--- config.mk ---
export PLATFORM = asap7
export DESIGN_NAME = alu_selftest
export DESIGN_NICKNAME = d
export VERILOG_FILES = /design/src/rtl/alu_selftest.sv
export SDC_FILE = /design/constraint.sdc
export NUM_CORES = 1
export LEC_CHECK = 0
export ABC_CLOCK_PERIOD_IN_PS = 200
export BUFFER_PORTS_ARGS = -buffer_cell BUFx4_ASAP7_75t_R
export CORE_MARGIN = 1.2
export CORE_UTILIZATION = 35
export CORNER = BC
export DETAILED_ROUTE_END_ITERATION = 8
export PLACE_DENSITY = 0.66
export SLEW_MARGIN = 10
export SYNTH_ARGS = -nofsm -noshare
export SYNTH_HDL_FRONTEND = slang
export SYNTH_SLANG_ARGS = --single-unit
--- constraint.sdc ---
# times in ps, capacitances in fF
create_clock -name clk -period 200 [get_ports clk]
set_input_delay 20 -clock clk [delete_from_list [all_inputs] [get_ports clk]]
set_output_delay 20 -clock clk [all_outputs]
set_load 0.5 [all_outputs]
--- src/rtl/alu_selftest.sv ---
// Built-in self-test sequencer for a 4-bit ALU: walks a fixed 8-entry vector table and scores res_i.
// Optional build macro ALU_SELFTEST_STOP_ON_FAIL_EN ends the run at the first mismatching vector.
module alu_selftest #(
   parameter int SETTLE_CYCLES = 1
) (
   input  logic       clk,
   input  logic       rst,
   input  logic       start,
   input  logic [3:0] res_i,
   output logic [3:0] a_o,
   output logic [3:0] b_o,
   output logic [1:0] sel_o,
   output logic       busy,
   output logic       done,
   output logic       pass,
   output logic [3:0] fail_cnt,
   output logic [2:0] fail_idx
);

   typedef enum logic [1:0] {
      IDLE   = 2'd0,
      DRIVE  = 2'd1,
      SAMPLE = 2'd2,
      DONE   = 2'd3
   } state_t;

   typedef struct packed {
      logic [3:0] a;
      logic [3:0] b;
      logic [1:0] sel;
   } vec_t;

   localparam logic [3:0] SETTLE_LAST = 4'(SETTLE_CYCLES - 1);

   function automatic vec_t vec_lookup(input logic [2:0] idx);
      vec_t v;
      case (idx)
         3'd0:    v = {4'd3,  4'd1, 2'b00};
         3'd1:    v = {4'd15, 4'd2, 2'b00};
         3'd2:    v = {4'd7,  4'd3, 2'b01};
         3'd3:    v = {4'd7,  4'd8, 2'b01};
         3'd4:    v = {4'd8,  4'd2, 2'b10};
         3'd5:    v = {4'd7,  4'd1, 2'b10};
         3'd6:    v = {4'd14, 4'd3, 2'b11};
         3'd7:    v = {4'd10, 4'd2, 2'b11};
         default: v = {4'd0,  4'd0, 2'b00};
      endcase
      return v;
   endfunction

   function automatic logic [3:0] alu_golden(input logic [3:0] a, input logic [3:0] b,
                                             input logic [1:0] sel);
      logic [3:0] r;
      case (sel)
         2'b00:   r = a + b;
         2'b01:   r = a - b;
         2'b10:   r = a & b;
         2'b11:   r = a | b;
         default: r = 4'd0;
      endcase
      return r;
   endfunction

   state_t     state_r, state_s;
   logic [2:0] idx_r, idx_s;
   logic [3:0] settle_r, settle_s;
   logic [3:0] a_s, b_s;
   logic [1:0] sel_s;
   logic       busy_s, done_s, pass_s;
   logic [3:0] fail_cnt_s;
   logic [2:0] fail_idx_s;
   vec_t       cur_v, first_v, next_v;
   logic       mismatch_s;

   // Next-state and next-output logic; every register holds by default.
   always_comb begin
      state_s    = state_r;
      idx_s      = idx_r;
      settle_s   = settle_r;
      a_s        = a_o;
      b_s        = b_o;
      sel_s      = sel_o;
      busy_s     = busy;
      done_s     = done;
      fail_cnt_s = fail_cnt;
      fail_idx_s = fail_idx;
      cur_v      = vec_lookup(idx_r);
      first_v    = vec_lookup(3'd0);
      next_v     = vec_lookup(idx_r + 3'd1);
      mismatch_s = (res_i != alu_golden(cur_v.a, cur_v.b, cur_v.sel));

      case (state_r)
         IDLE, DONE: begin
            if (start) begin
               state_s    = DRIVE;
               idx_s      = 3'd0;
               settle_s   = 4'd0;
               a_s        = first_v.a;
               b_s        = first_v.b;
               sel_s      = first_v.sel;
               busy_s     = 1'b1;
               done_s     = 1'b0;
               fail_cnt_s = 4'd0;
               fail_idx_s = 3'd0;
            end else begin
               state_s = state_r;
            end
         end
         DRIVE: begin
            if (settle_r == SETTLE_LAST) begin
               state_s  = SAMPLE;
               settle_s = 4'd0;
            end else begin
               settle_s = settle_r + 4'd1;
            end
         end
         SAMPLE: begin
            settle_s = 4'd0;
            if (mismatch_s) begin
               if (fail_cnt != 4'd15) begin
                  fail_cnt_s = fail_cnt + 4'd1;
               end else begin
                  fail_cnt_s = fail_cnt;
               end
               // Only the first failure records its index.
               if (fail_cnt == 4'd0) begin
                  fail_idx_s = idx_r;
               end else begin
                  fail_idx_s = fail_idx;
               end
            end else begin
               fail_cnt_s = fail_cnt;
            end
`ifdef ALU_SELFTEST_STOP_ON_FAIL_EN
            if (mismatch_s || (idx_r == 3'd7)) begin
               state_s = DONE;
               busy_s  = 1'b0;
               done_s  = 1'b1;
            end else begin
               state_s = DRIVE;
               idx_s   = idx_r + 3'd1;
               a_s     = next_v.a;
               b_s     = next_v.b;
               sel_s   = next_v.sel;
            end
`else
            if (idx_r == 3'd7) begin
               state_s = DONE;
               busy_s  = 1'b0;
               done_s  = 1'b1;
            end else begin
               state_s = DRIVE;
               idx_s   = idx_r + 3'd1;
               a_s     = next_v.a;
               b_s     = next_v.b;
               sel_s   = next_v.sel;
            end
`endif
         end
         default: begin
            state_s = IDLE;
         end
      endcase

      pass_s = done_s & (fail_cnt_s == 4'd0);
   end

   // State, sequencing and output registers with asynchronous reset.
   always_ff @(posedge clk or posedge rst) begin
      if (rst) begin
         state_r  <= IDLE;
         idx_r    <= 3'd0;
         settle_r <= 4'd0;
         a_o      <= 4'd0;
         b_o      <= 4'd0;
         sel_o    <= 2'b00;
         busy     <= 1'b0;
         done     <= 1'b0;
         pass     <= 1'b0;
         fail_cnt <= 4'd0;
         fail_idx <= 3'd0;
      end else begin
         state_r  <= state_s;
         idx_r    <= idx_s;
         settle_r <= settle_s;
         a_o      <= a_s;
         b_o      <= b_s;
         sel_o    <= sel_s;
         busy     <= busy_s;
         done     <= done_s;
         pass     <= pass_s;
         fail_cnt <= fail_cnt_s;
         fail_idx <= fail_idx_s;
      end
   end

endmodule

* Word level (Yosys, flattened, before mapping)
Memory sizes are Yosys's and may differ from the RTL's.
Index checks and enable logic that the tools add are counted.
** Cells by class
- Reductions and logical operators :: 11
- Shift-type cells :: 0
- Multiplexer cells :: 33
- Div/mod/pow operators :: 0
- Magnitude comparators :: 0
- Bitwise operators :: 3
- Multiply operators :: 0
- Equality and inequality tests :: 15
- $add $sub $neg :: 5
** Operators with widths (count)
- $mux 4 :: 9
- $pmux 4 s2 :: 3
- $pmux 4 s4 :: 1
- $logic_not 4->1 :: 3
- $mux 3 :: 4
- $ne 2x2->1 const B :: 6
- $pmux 3 s2 :: 2
- $pmux 4 s3 :: 1
- $mux 2 :: 5
- $add 4x1->4 const B :: 2
- $eq 2x2->1 const B :: 4
- $pmux 2 s3 :: 1
- $reduce_and 3->1 :: 2
- $add 4x4->4 :: 1
- $and 4x4->4 :: 1
- $eq 2x1->1 const B :: 2
- $logic_not 2->1 :: 2
- $mux 1 :: 4
- $ne 4x4->1 :: 1
- $ne 4x4->1 const B :: 1
- $or 4x4->4 :: 1
- $pmux 1 s2 :: 2
- $pmux 2 s2 :: 1
- $reduce_and 4->1 :: 1
- 7 further kinds :: 7
** Storage, ports and cells
- Memory bits (read-only) :: 144
- Register bits :: 29
- Bits in latches :: 0
- Memories :: 2
- RAM bits :: 0
- Output and inout bits :: 20
** Memory list
- (no name shown) :: words 8, width 9, rd ports 1, clocked after memory_dff 0, write ports 0, RTL line 37 : case (idx)
- (no name shown) :: words 8, width 9, rd ports 1, clocked after memory_dff 0, write ports 0, RTL line 37

* Logic depth before layout (Yosys ltp)
Gate-level depths: netlist of the first run.
An unclocked memory read counts as a cell.
- Depth after elaboration :: 8
- Depth in mapped cells :: 8
- Mapped depth without buffers :: 7

* Least setup slack after synthesis of the first run
No wires, ideal clock.
- Path kind :: reg-to-reg
- Start :: register idx_r[0]
- End :: register fail_idx[0]
- Stages on the path, launching flop included :: 9
- Setup time :: 15.3 ps
- Data required time :: 184.7 ps
- Arrival :: 213.0 ps
- Clock period less this slack :: 228.3 ps
- Buffers on the path :: 1
- Slack :: -28.3 ps
- Cells stage by stage :: DFFASRHQNx1 BUFx6f INVx2 AND3x1 OR4x1 AND2x4 OR5x2 OR3x1 OAI21x1
** On the way
- Longest elaborated chain between the ends :: 6
- Elaborated cells between the ends (all ways) :: 16
- Those cells by class :: add/sub: 2; eq/ne: 5; mux: 4; bitwise: 2; reduce/logical: 2; memory: 1
** RTL lines
- start: declaration :: RTL line 65 : logic [2:0] idx_r, idx_s;
- start signal: assignment :: RTL line 184 : idx_r <= idx_s;
- $mem_v2 8x9
- $sub 4x4->4, or another cell as far along :: RTL line 56 : 2'b01: r = a - b;
- $pmux 4 s4 :: RTL line 54 : case (sel)
- $ne 4x4->1 :: RTL line 90 : mismatch_s = (res_i != alu_golden(cur_v.a, cur_v.b, cur_v.sel));
- $ne 2x2->1 (no source line)
- $reduce_and 4->1 (no source line)
- end signal: assignment :: RTL line 193 : fail_idx <= fail_idx_s;
- end: declaration :: RTL line 17 : output logic [2:0] fail_idx
Several ways; a longest one is shown, not always the timed one. The select of a mux whose other input is x is not followed.
A chain may end at the register's enable or synchronous reset.

* Final worst setup path of the first run
- Start :: register idx_r[0]
- End :: register fail_idx[1]
** On the way
- Longest elaborated chain between the ends :: 6
- Elaborated cells between the ends (all ways) :: 13
- Those cells by class :: add/sub: 2; eq/ne: 5; mux: 1; bitwise: 2; reduce/logical: 2; memory: 1
** RTL lines (RTL line)
- $mem_v2 8x9 (*)
- $sub 4x4->4, or another cell as far along :: 56
- $pmux 4 s4 (*) :: 54
- $ne 4x4->1 (*) :: 90
- $ne 2x2->1 (no source line) (*)
- $reduce_and 4->1 (no source line) (*)
Mark *: on every way between the ends. The rest lies on a longest branch, timed or not.

==> results of run 1 <==
-- per-layer routing --
| metal | global-route usage, % | share of wire (%) | vias to the layer above |
|---|---|---|---|
| M1 | - | - | 716 |
| M2 | 11.8 | 40 | 996 |
| M5 | 1.51 | 3.0 | 0 |
| M7 | 0 | 0 | - |
| M6 | 0 | 0 | 0 |
| M4 | 1.27 | 7.6 | 17 |
| M3 | 10.9 | 49 | 101 |
-- cells by family after synthesis --
family / share of synthesized area, %
buf+inv: 10.7
other cells: 0.377
flops: 42.5
simple gates: 22.0
compound gates: 22.4
xor+xnor: 2.07
-- path summary, 6_finish.rpt --
path                                         start                      end  slack (ps)
max                           idx_r[0]$_DFFE_PP0P_  fail_idx[1]$_DFFE_PP0P_         -23
min in group clk                             start     sel_o[1]$_DFFE_PP0P_           5
min reg2reg                fail_idx[0]$_DFFE_PP0P_  fail_idx[0]$_DFFE_PP0P_          39
min                                            rst           pass$_DFF_PP0_         0.3
max reg2reg                   idx_r[0]$_DFFE_PP0P_  fail_idx[1]$_DFFE_PP0P_         -23
max in group asynchronous                      rst       a_o[2]$_DFFE_PP0P_         143
-- layout make-up --
type                    instances  area [µm²]  share of cell area, %
repair buffers                 58        5.55                   18.0
flip-flops and latches         26        9.86                   31.9
inverters                      34        1.56                   5.05
multi-input cells             104        10.8                   35.0
clock buffers                   3       0.219                  0.709
tie cells                      27        1.18                   3.83
well taps                      58        1.69                   5.48
-- registers in the layout, indices dropped and copies added, names as in the netlist --
name	cells
a_o	4
b_o	3
busy	1
done	1
fail_cnt	4
fail_idx	3
idx_r	1
pass	1
sel_o	2
settle_r	4
state_r	2
-- through the flow --
| step | util [%] | instance area, µm² |
|---|---|---|
| after detailed placement | 47.8 | 30.3 |
| after global routing | 48.7 | 30.9 |
| after global placement | 47.8 | 30.3 |
| after CTS | 48.7 | 30.9 |
| after floorplan | - | 24.3 |
| final | 48.7 | 30.9 |
-- critical path, delay by kind of cell, from the launching register on --
kind,cells,cell delay (ps)
AND/OR/NAND/NOR,4,90
flip-flops,1,55
AO/OA/AOI/OAI,2,28
buffers and inverters,1,20
XOR/XNOR,1,19
-- Yosys cell counts, types with 2 or more instances --
cell type	n
NAND2x1_ASAP7_75t_R	19
INVx2_ASAP7_75t_R	3
BUFx2_ASAP7_75t_R	5
NOR2x1_ASAP7_75t_R	3
OAI21x1_ASAP7_75t_R	5
BUFx3_ASAP7_75t_R	3
OR3x4_ASAP7_75t_R	2
AND2x2_ASAP7_75t_R	3
AO32x1_ASAP7_75t_R	7
OR3x1_ASAP7_75t_R	10
AOI21x1_ASAP7_75t_R	3
AND3x1_ASAP7_75t_R	8
DFFASRHQNx1_ASAP7_75t_R	26
BUFx6f_ASAP7_75t_R	2
OA211x2_ASAP7_75t_R	3
AO21x1_ASAP7_75t_R	13
AND4x1_ASAP7_75t_R	2
OAI22x1_ASAP7_75t_R	3
OA21x2_ASAP7_75t_R	6
INVx1_ASAP7_75t_R	30
OA22x2_ASAP7_75t_R	2
AO221x1_ASAP7_75t_R	2
OR2x2_ASAP7_75t_R	3
XOR2x2_ASAP7_75t_R	3
-- repair_timing --
| item | 4_1_cts | 5_1_grt |
|---|---|---|
| setup buffers | 4 | 0 |
| hold endpoints to repair | 0 | 0 |
| setup endpoints to repair | 8 | 7 |
| pin swaps | 3 | 0 |
-- power breakdown --
group	internal [mW]	switching, mW	total (mW)
clock network	0.0207	0.0573	0.0780
registers	0.213	0.0445	0.258
logic	0.328	0.271	0.599
==> summary.md, run 1 <==
| Metric | Value |
|---|---|
| Starting density of the core | `36.6%` |
| Drt pass-1 iters | `2` |
| Global route overflow | `0` |
| Clock latency reported for the late side of the worst-skew pair | `37 ps` |
| List of cells traversed by the critical path | `BUFx3 > XOR2x2 > AND3x1 > OA22x2 > AND2x4 > OR5x2 > OR3x1 > OAI21x1` |
| Crit Path Category | `reg -> reg` |
| Setup slack of the critical path after layout | `-23.0 ps` |
| Worst EP required | `226 ps` |
| Area of the mapped netlist | `23.2 µm²` |
| Most common library cell in the layout ignoring fill and taps | `BUFx3_ASAP7_75t_R` |
| Final setup skew | `3.04 ps` |
| Clock transition at the registers of the reported paths | `31 ps` |
| Core footprint | `63.4 µm²` |
| Filler-free cell count of the finished design | `310` |
| Total power | `935 µW` |
| Library cell used as clock root buffer | `BUFx2_ASAP7_75t_R` |
| Ports placed on the boundary | `27` |
| Worst R2R Path Depth | `8` |
| Cell taking the most area after synthesis | `DFFASRHQNx1_ASAP7_75t_R` |
| Wire length on M3 | `232 µm` |
| Remaining antenna violation count | `0` |
| Sum of routed wire segments on M2 | `188 µm` |
| Classification of the worst-slack hold path | `in -> async` |
| Die X | `10.5 µm` |
| Data arrival time of the worst path | `249 ps` |
| Number of fillers in the final layout | `347` |
| Share of post-route cells with drive strength above 1 | `36.1%` |
| Core Rows | `29` |
| Max H-tree Level | `1` |
| Most instantiated flip-flop cell in the synthesis netlist | `DFFASRHQNx1_ASAP7_75t_R` |
| Global router's overall resource usage | `5.26%` |
| Biggest cell delay along the critical path | `55 ps` |
| DRT iter0 DRCs | `85` |
| Port bufs | `25` |
| Area fraction of the dominant cell type after synthesis | `42.5%` |
| Highest-count cells in the layout ignoring fill and taps | `31 x BUFx3_ASAP7_75t_R, 30 x INVx1_ASAP7_75t_R, 26 x DFFASRHQNx1_ASAP7_75t_R, 26 x TIEHIx1_ASAP7_75t_R, 25 x BUFx4_ASAP7_75t_R` |
| Area growth from synthesis to layout | `33.0%` |
| Count of different cell masters after synthesis | `34` |
| Violated checks | `setup timing` |
| Min Clock Period, post-route | `223 ps` |
| Buffer depth of the longest clock path | `2` |
| Part of the Yosys area used for sequential elements | `42.5%` |
| Max-slew violation count | `0` |
| Setup repair after global routing missed its margin | `yes` |
| Cell leakage power | `17.2 nW` |
| Number of storage elements in the synthesis netlist | `26` |
| Startpoint kind of the worst setup timing path | `register` |
| Final period util | `111%` |
| Die Footprint | `111 µm²` |
| Largest fanout of any net on the critical path | `4` |
| # setup viols final | `7` |
| Number of placed cells counting well taps | `303` |
| Number of gates given a new drive strength after cts | `0` |
| Worst Setup Slack post-DPL | `-23.3 ps` |
| Top cells by area, synth | `DFFASRHQNx1_ASAP7_75t_R 42%, NAND2x1_ASAP7_75t_R 7.2%, INVx1_ASAP7_75t_R 5.7%` |
| Pwr Density | `30300 mW/mm²` |
| Sink count of the clock tree | `26` |
| Yosys Warn Count | `1` |
| Hold slack | `0.327 ps` |
| Count of hold buffers inserted by post-cts repair | `0` |
| Maximum capacitance violations | `0` |
| Post-synthesis area per instance | `0.132 µm²` |
| HPWL reported at the end of detailed placement | `383 µm` |
| GPL Wtd Cong | `0.554` |
| Wire length of the first global-routing pass | `768 µm` |
| Maximum number of pins on one net before global-route repair | `15` |
| Clock tree from TritonCTS | `built` |
| Slew of the pin with the lowest slew margin | `83.1 ps` |
| Sum of routed wire length over all layers | `471 µm` |
| CP endpoint kind | `register` |
| Max-slew headroom at the worst pin | `74.0%` |
| WL per Instance | `1.52 µm` |
| Final layout net count | `261` |
| Clock buffer count from CTS | `3` |
| Run status | `finished, violations left` |
| Routed vias/inst | `5.90` |
| Fraction of registers with async set/reset | `100%` |
| Max frequency | `4.48 GHz` |
| Number of global-route vias before repair | `1731` |
| Hold Vio Cnt, Final | `0` |
| Ant. Diodes | `0` |
| Synth Instances | `176` |
| Overall via count from detail_route | `1830` |
| Detail Route M4 WL | `36 µm` |
| Total Negative Setup Slacks | `-111 ps` |
| Vertical extent of the die | `10.5 µm` |
| Peak supply drop | `5.78 mV` |
| Cell with the largest stage delay on the worst path | `DFFASRHQNx1_ASAP7_75t_R` |
| DRC violation count after routing | `0` |
Note: power is estimated with default switching activity, not from simulation.
==> run 2, diff against run 1 <==
- ABC_AREA: unset -> 1
==> run 2 against run 1 <==
  * The run still ends with setup timing unresolved
  * Worst hold slack improved by 2.6 ps
  * Wire length decreased by 5.7%
  * First-iteration DRC count decreased by 64%
  * Via count decreased by 2.8%
  * Non-clock buffer count rose by 7
  * Total power increased by 20%
  * Final area is 7.2% higher
  * Core utilization up 0.47 points
  * Critical path type unchanged
  * Highest routed layer unchanged
==> summary.md, run 2 <==
| Metric | Value |
|---|---|
| Port bufs | `25` |
| Remaining antenna violation count | `0` |
| Crit Path Category | `reg -> reg` |
| Classification of the worst-slack hold path | `in -> async` |
| Max H-tree Level | `1` |
| Most numerous cell types in the synthesized netlist | `39 x INVx1_ASAP7_75t_R, 26 x DFFASRHQNx1_ASAP7_75t_R, 18 x NAND2x1_ASAP7_75t_R, 18 x OAI21x1_ASAP7_75t_R, 13 x AOI21x1_ASAP7_75t_R` |
| Largest fanout of any net on the critical path | `6` |
| Ant. Diodes | `0` |
| Synth Instances | `188` |
| Yosys Warn Count | `1` |
| Hold slack | `2.93 ps` |
| GPL Wtd Cong | `0.554` |
| Count of different cell masters after synthesis | `32` |
| Share of post-route cells with drive strength above 1 | `35.6%` |
| Leading cell type by number of instances after synthesis | `INVx1_ASAP7_75t_R` |
| Setup slack of the critical path after layout | `-7.85 ps` |
| DRT iter0 DRCs | `31` |
| Clock tree from TritonCTS | `built` |
| Worst EP required | `226 ps` |
| Wire length of the first global-routing pass | `758 µm` |
| Sum of routed wire length over all layers | `444 µm` |
| Number of global-route vias before repair | `1719` |
| Area of the mapped netlist | `24.6 µm²` |
| Die Footprint | `116 µm²` |
| Most instantiated flip-flop cell in the synthesis netlist | `DFFASRHQNx1_ASAP7_75t_R` |
| Part of the Yosys area used for sequential elements | `40.0%` |
| Die X | `10.8 µm` |
| Largest registers | `a_o (4), fail_cnt (4), settle_r (4)` |
| # setup viols final | `4` |
| Slew of the pin with the lowest slew margin | `59.6 ps` |
| Post-synthesis area per instance | `0.131 µm²` |
| Min Clock Period, post-route | `208 ps` |
| CP endpoint kind | `register` |
| DRC violation count after routing | `0` |
| Clock latency reported for the late side of the worst-skew pair | `40 ps` |
| Pwr Density | `33900 mW/mm²` |
| Ports placed on the boundary | `27` |
| Sink count of the clock tree | `26` |
| Maximum capacitance violations | `0` |
| Area fraction of the dominant cell type after synthesis | `40.0%` |
| Core Rows | `30` |
| Starting density of the core | `36.6%` |
| Hold Vio Cnt, Final | `0` |
| Global router's overall resource usage | `5.01%` |
| Area growth from synthesis to layout | `34.4%` |
| HPWL reported at the end of detailed placement | `373 µm` |
| Vertical extent of the die | `10.8 µm` |
| Run status | `finished, violations left` |
| Core footprint | `67.4 µm²` |
| Cell leakage power | `18.8 nW` |
| Max-slew headroom at the worst pin | `81.4%` |
| Fraction of registers with async set/reset | `100%` |
| Peak supply drop | `6.13 mV` |
| Number of storage elements in the synthesis netlist | `26` |
| Routed vias/inst | `5.31` |
| Final layout net count | `283` |
| WL per Instance | `1.33 µm` |
| Max-slew violation count | `0` |
| Max frequency | `4.81 GHz` |
| Most common library cell in the layout ignoring fill and taps | `INVx1_ASAP7_75t_R` |
| Maximum number of pins on one net before global-route repair | `27` |
| Top cells by area, synth | `DFFASRHQNx1_ASAP7_75t_R 40%, OAI21x1_ASAP7_75t_R 8.5%, INVx1_ASAP7_75t_R 6.9%` |
| Clock buffer count from CTS | `3` |
| Drt pass-1 iters | `2` |
| Startpoint kind of the worst setup timing path | `register` |
| Buffer depth of the longest clock path | `2` |
| Setup repair after global routing missed its margin | `yes` |
| Violated checks | `setup timing` |
| Data arrival time of the worst path | `233 ps` |
| Final design instance area without fill | `33.1 µm²` |
| Cell taking the most area after synthesis | `DFFASRHQNx1_ASAP7_75t_R` |
| Instance area after placement | `32.2 µm²` |
| Final setup skew | `5.27 ps` |
| Highest-count cells in the layout ignoring fill and taps | `38 x INVx1_ASAP7_75t_R, 36 x BUFx3_ASAP7_75t_R, 26 x DFFASRHQNx1_ASAP7_75t_R, 26 x TIEHIx1_ASAP7_75t_R, 25 x BUFx4_ASAP7_75t_R` |
| Global route overflow | `0` |
| Library cell used as clock root buffer | `BUFx2_ASAP7_75t_R` |
| Clock transition at the registers of the reported paths | `37 ps` |
| Final period util | `104%` |
| Overall via count from detail_route | `1778` |
run 2: changes by cell type in the layout (fill, tap and decap cells not counted), moves of 3 or more:
cell | before | now
AND2x2_ASAP7_75t_R | 3 | 11
AO32x1_ASAP7_75t_R | 7 | 1
AOI21x1_ASAP7_75t_R | 3 | 13
BUFx3_ASAP7_75t_R | 31 | 36
INVx1_ASAP7_75t_R | 30 | 38
NAND2x2_ASAP7_75t_R | 0 | 5
NOR2x1_ASAP7_75t_R | 3 | 11
OA211x2_ASAP7_75t_R | 3 | 0
OA21x2_ASAP7_75t_R | 6 | 1
OAI21x1_ASAP7_75t_R | 5 | 18
OR2x2_ASAP7_75t_R | 3 | 0
OR3x1_ASAP7_75t_R | 10 | 0
run 2: cell families after synthesis:
logic type	after synthesis	synth area share [%]
and+or+nand+nor	57	22.4
buffers and inverters	51	13.0
AOI/OAI and AO/OA	49	22.2
DFF	26	40.0
xor gates and xnor gates	3	1.95
other	2	0.355
run 2: worst max-delay path: stages, from the launching register on:
cell                     delay (ps)
DFFASRHQNx1_ASAP7_75t_R          47
BUFx6f_ASAP7_75t_R               20
INVx11_ASAP7_75t_R                6
NOR2x2_ASAP7_75t_R                9
INVx4_ASAP7_75t_R                 8
AOI21x1_ASAP7_75t_R              11
XOR2x2_ASAP7_75t_R               28
OAI21x1_ASAP7_75t_R              11
INVx2_ASAP7_75t_R                 8
AO21x1_ASAP7_75t_R               15
BUFx6f_ASAP7_75t_R               16
NAND2x2_ASAP7_75t_R               7
OAI21x1_ASAP7_75t_R               6
run 2: cell type report:
type / instances / area, µm²
tap: 60 / 1.75
sequential: 26 / 9.86
tie: 27 / 1.18
fill: 391 / 34.3
multi-input combinational: 109 / 11.5
inverter: 44 / 2.20
clock inverter: 1 / 0.0729
timing repair buffer: 65 / 6.28
clock buffer: 3 / 0.219
run 2: what timing repair did:
action,CTS,global route
endpoints found under the setup margin,5,7
resized for setup,0,1
hold buffers,0,0
setup buffers,1,6
pin swaps,3,6
run 2: path summary, 6_finish.rpt:
check / start / end / slack (ps) / depth (start not counted)
min: rst / settle_r[3]$_DFFE_PP0P_ / 3 / 3
min reg2reg: a_o[2]$_DFFE_PP0P_ / a_o[2]$_DFFE_PP0P_ / 38 / 1
max in group asynchronous: rst / sel_o[1]$_DFFE_PP0P_ / 178 / 3
max reg2reg: sel_o[0]$_DFFE_PP0P_ / fail_idx[1]$_DFFE_PP0P_ / -8 / 12
max: sel_o[0]$_DFFE_PP0P_ / fail_idx[1]$_DFFE_PP0P_ / -8 / 12
min in group clk: start / busy$_DFFE_PP0P_ / 16 / 3
run 2: per-layer routing:
layer | vias to the layer above | wire length (µm) | GRT usage [%] | part of all wire, %
M7 | - | 0 | 0 | 0
M6 | 0 | 0 | 0 | 0
M5 | 0 | 19 | 1.95 | 4.3
M4 | 16 | 24 | 1.03 | 5.4
M3 | 64 | 214 | 9.94 | 48
M2 | 972 | 185 | 11.4 | 42
M1 | 726 | - | - | -
run 2: power breakdown:
group | switching, mW | leakage [nW] | internal [mW] | total (mW)
registers | 0.0361 | 2.81 | 0.225 | 0.261
logic | 0.390 | 15.8 | 0.385 | 0.774
clock network | 0.0636 | 0.179 | 0.0237 | 0.0872
total | 0.489 | 18.8 | 0.633 | 1.12
run 2: metrics by stage:
| stage | instances | power [mW] | worst slack [ps] | util, % | TNS [ps] |
|---|---|---|---|---|---|
| floorplan | 213 | 0.785 | -9.94 | - | -30.5 |
| global placement | 324 | 1.01 | -3.62 | 47.8 | -10.8 |
| detailed placement | 324 | 1.01 | -3.69 | 47.8 | -10.1 |
| CTS | 329 | 1.10 | -8.83 | 48.3 | -29.8 |
| global route | 335 | 1.17 | -16.4 | 49.1 | -73.3 |
| finish | 335 | 1.12 | -7.85 | 49.1 | -29.2 |
==> run 3, diff against run 2 <==
- SETUP_SLACK_MARGIN: unset -> 15.0
- SKIP_LAST_GASP: unset -> 1
==> run 3 against run 2 <==
  * The run still ends with setup timing unresolved
  * Maximum frequency rose by 1.0%
  * Register-to-register slack improved by 2 ps
  * Combinational power rose by 7.1%
  * Non-clock buffer count rose by 1
  * Clock power rose by 18%
  * First-iteration DRC count rose by 9.7%
  * Sequential cell count did not move
  * Sequential share of layout area fell by 0.83 points
  * Critical path type unchanged
==> summary.md, run 3 (synthesis results as in run 2) <==
| Metric | Value |
|---|---|
| Run status | `finished, violations left` |
| Violated checks | `setup timing` |
| Sum of routed wire length over all layers | `442 µm` |
| Clock tree from TritonCTS | `built` |
| Global router's overall resource usage | `4.86%` |
| Overall via count from detail_route | `1759` |
| Max frequency | `4.86 GHz` |
| Clock transition at the registers of the reported paths | `33 ps` |
| Max-slew headroom at the worst pin | `69.1%` |
| Startpoint kind of the worst setup timing path | `register` |
| Core Rows | `30` |
| Die Footprint | `116 µm²` |
| Routed vias/inst | `5.24` |
| Remaining antenna violation count | `0` |
| Wire length of the first global-routing pass | `721 µm` |
| Peak supply drop | `7.09 mV` |
| Worst EP required | `226 ps` |
| Slew of the pin with the lowest slew margin | `98.8 ps` |
| Starting density of the core | `36.6%` |
| Total Negative Setup Slacks | `-20.5 ps` |
| Setup repair after global routing missed its margin | `yes` |
| Final period util | `103%` |
| Core footprint | `67.4 µm²` |
| Most frequent cell on the critical path | `OAI21x1_ASAP7_75t_R` |
| List of cells traversed by the critical path | `BUFx6f > BUFx12f > OAI21x1 > AOI21x1 > OAI21x1 > OAI21x1 > INVx2 > AO21x1 > BUFx6f > NAND2x2 > OAI21x1` |
| Final layout net count | `284` |
| Classification of the worst-slack hold path | `in -> async` |
| Global route overflow | `0` |
| Max H-tree Level | `1` |
| CP endpoint kind | `register` |
| GPL Wtd Cong | `0.557` |
| Maximum number of pins on one net before global-route repair | `17` |
| Drt pass-1 iters | `2` |
| Clock buffer count from CTS | `3` |
| Data arrival time of the worst path | `232 ps` |
| Cell leakage power | `20.1 nW` |
| Buffer depth of the longest clock path | `2` |
| Ant. Diodes | `0` |
| HPWL reported at the end of detailed placement | `364 µm` |
| Max-slew violation count | `0` |
| Register area | `9.86 µm²` |
| Area growth from synthesis to layout | `38.2%` |
| Port bufs | `25` |
| DRT iter0 DRCs | `34` |
| Clock latency reported for the late side of the worst-skew pair | `39 ps` |
| Vertical extent of the die | `10.8 µm` |
| Cell with the largest stage delay on the worst path | `DFFASRHQNx1_ASAP7_75t_R` |
| Crit Path Category | `reg -> reg` |
| Share of post-route cells with drive strength above 1 | `39.1%` |
| Setup slack of the critical path after layout | `-5.73 ps` |
| DRC violation count after routing | `0` |
| Hold slack | `2.20 ps` |
| Die X | `10.8 µm` |
| Highest-count cells in the layout ignoring fill and taps | `33 x INVx1_ASAP7_75t_R, 33 x BUFx3_ASAP7_75t_R, 26 x DFFASRHQNx1_ASAP7_75t_R, 26 x TIEHIx1_ASAP7_75t_R, 25 x BUFx4_ASAP7_75t_R` |
| Ports placed on the boundary | `27` |
| Number of global-route vias before repair | `1679` |
| Library cell used as clock root buffer | `BUFx2_ASAP7_75t_R` |
| Multi-input gate area in the final layout | `11.8 µm²` |
| Final setup skew | `3.77 ps` |
| Hold Vio Cnt, Final | `0` |
| WL per Instance | `1.32 µm` |
| Biggest cell delay along the critical path | `47 ps` |
| Sink count of the clock tree | `26` |
| Maximum capacitance violations | `0` |
| Largest fanout of any net on the critical path | `6` |
| Largest registers | `a_o (4), fail_cnt (4), settle_r (4)` |
| Pwr Density | `35100 mW/mm²` |
| Number of fillers in the final layout | `389` |
| Min Clock Period, post-route | `206 ps` |
| # setup viols final | `4` |
run 3: cell types whose count changed in the layout (fill, tap and decap cells not counted), sizes merged:
cell  delta
BUF      +2
INV      -1
run 3: final cells by class:
type                       count  area share, %
tie                           27           3.47
multi-input combinational    109           34.8
tap                           60           5.14
inverter                      44           6.77
clock buffer                   4           1.16
sequential                    26           29.0
timing repair buffer          66           19.7
run 3: worst max-delay path: cells and delay by family (launching register included):
family                 cells  cell delay [ps]
buffers and inverters      4               61
AOI/OAI and AO/OA          6               77
and+or+nand+nor            1                7
DFF                        1               47
run 3: where the power goes:
part / internal [mW] / total (mW) / switching (mW)
registers: 0.225 / 0.262 / 0.0375
clock network: 0.0432 / 0.103 / 0.0601
logic: 0.422 / 0.829 / 0.407
run 3: stage by stage:
stage | setup WS (ps) | instances | utilization [%] | area, µm² | power (mW)
after floorplan | -9.19 | 213 | - | 26.1 | 0.798
after global placement | -2.45 | 314 | 47.0 | 31.7 | 0.981
after detailed placement | -4.36 | 314 | 47.0 | 31.7 | 0.985
after CTS | -6.44 | 327 | 48.8 | 32.9 | 1.14
after global routing | -15.8 | 336 | 50.5 | 34.0 | 1.24
final | -5.73 | 336 | 50.5 | 34.0 | 1.19
run 3: worst paths after layout:
| kind | from | endpoint | slack, ps | cells past startpoint |
|---|---|---|---|---|
| min in group clk | start | busy$_DFFE_PP0P_ | 19 | 3 |
| min | rst | a_o[1]$_DFFE_PP0P_ | 2 | 2 |
| min reg2reg | a_o[2]$_DFFE_PP0P_ | a_o[2]$_DFFE_PP0P_ | 39 | 1 |
| max reg2reg | sel_o[0]$_DFFE_PP0P_ | fail_idx[2]$_DFFE_PP0P_ | -6 | 11 |
| max in group asynchronous | rst | fail_cnt[2]$_DFF_PP0_ | 139 | 3 |
| max | sel_o[0]$_DFFE_PP0P_ | fail_idx[2]$_DFFE_PP0P_ | -6 | 11 |
run 3: per-layer routing:
metal  GRT usage, %  vias to the layer above  routed length (µm)
M1                -                      728                   -
M4            0.886                       18                  21
M3             9.42                       54                 217
M6                0                        0                   0
M7                0                        -                   0
M5             2.28                        0                  20
M2             11.1                      959                 182
run 3: timing repair:
action / in CTS / in global routing
pin swaps: 9 / 10
hold buffers: 0 / 0
endpoints found under the setup margin: 13 / 16
gates resized for setup: 1 / 7
setup buffers: 9 / 9
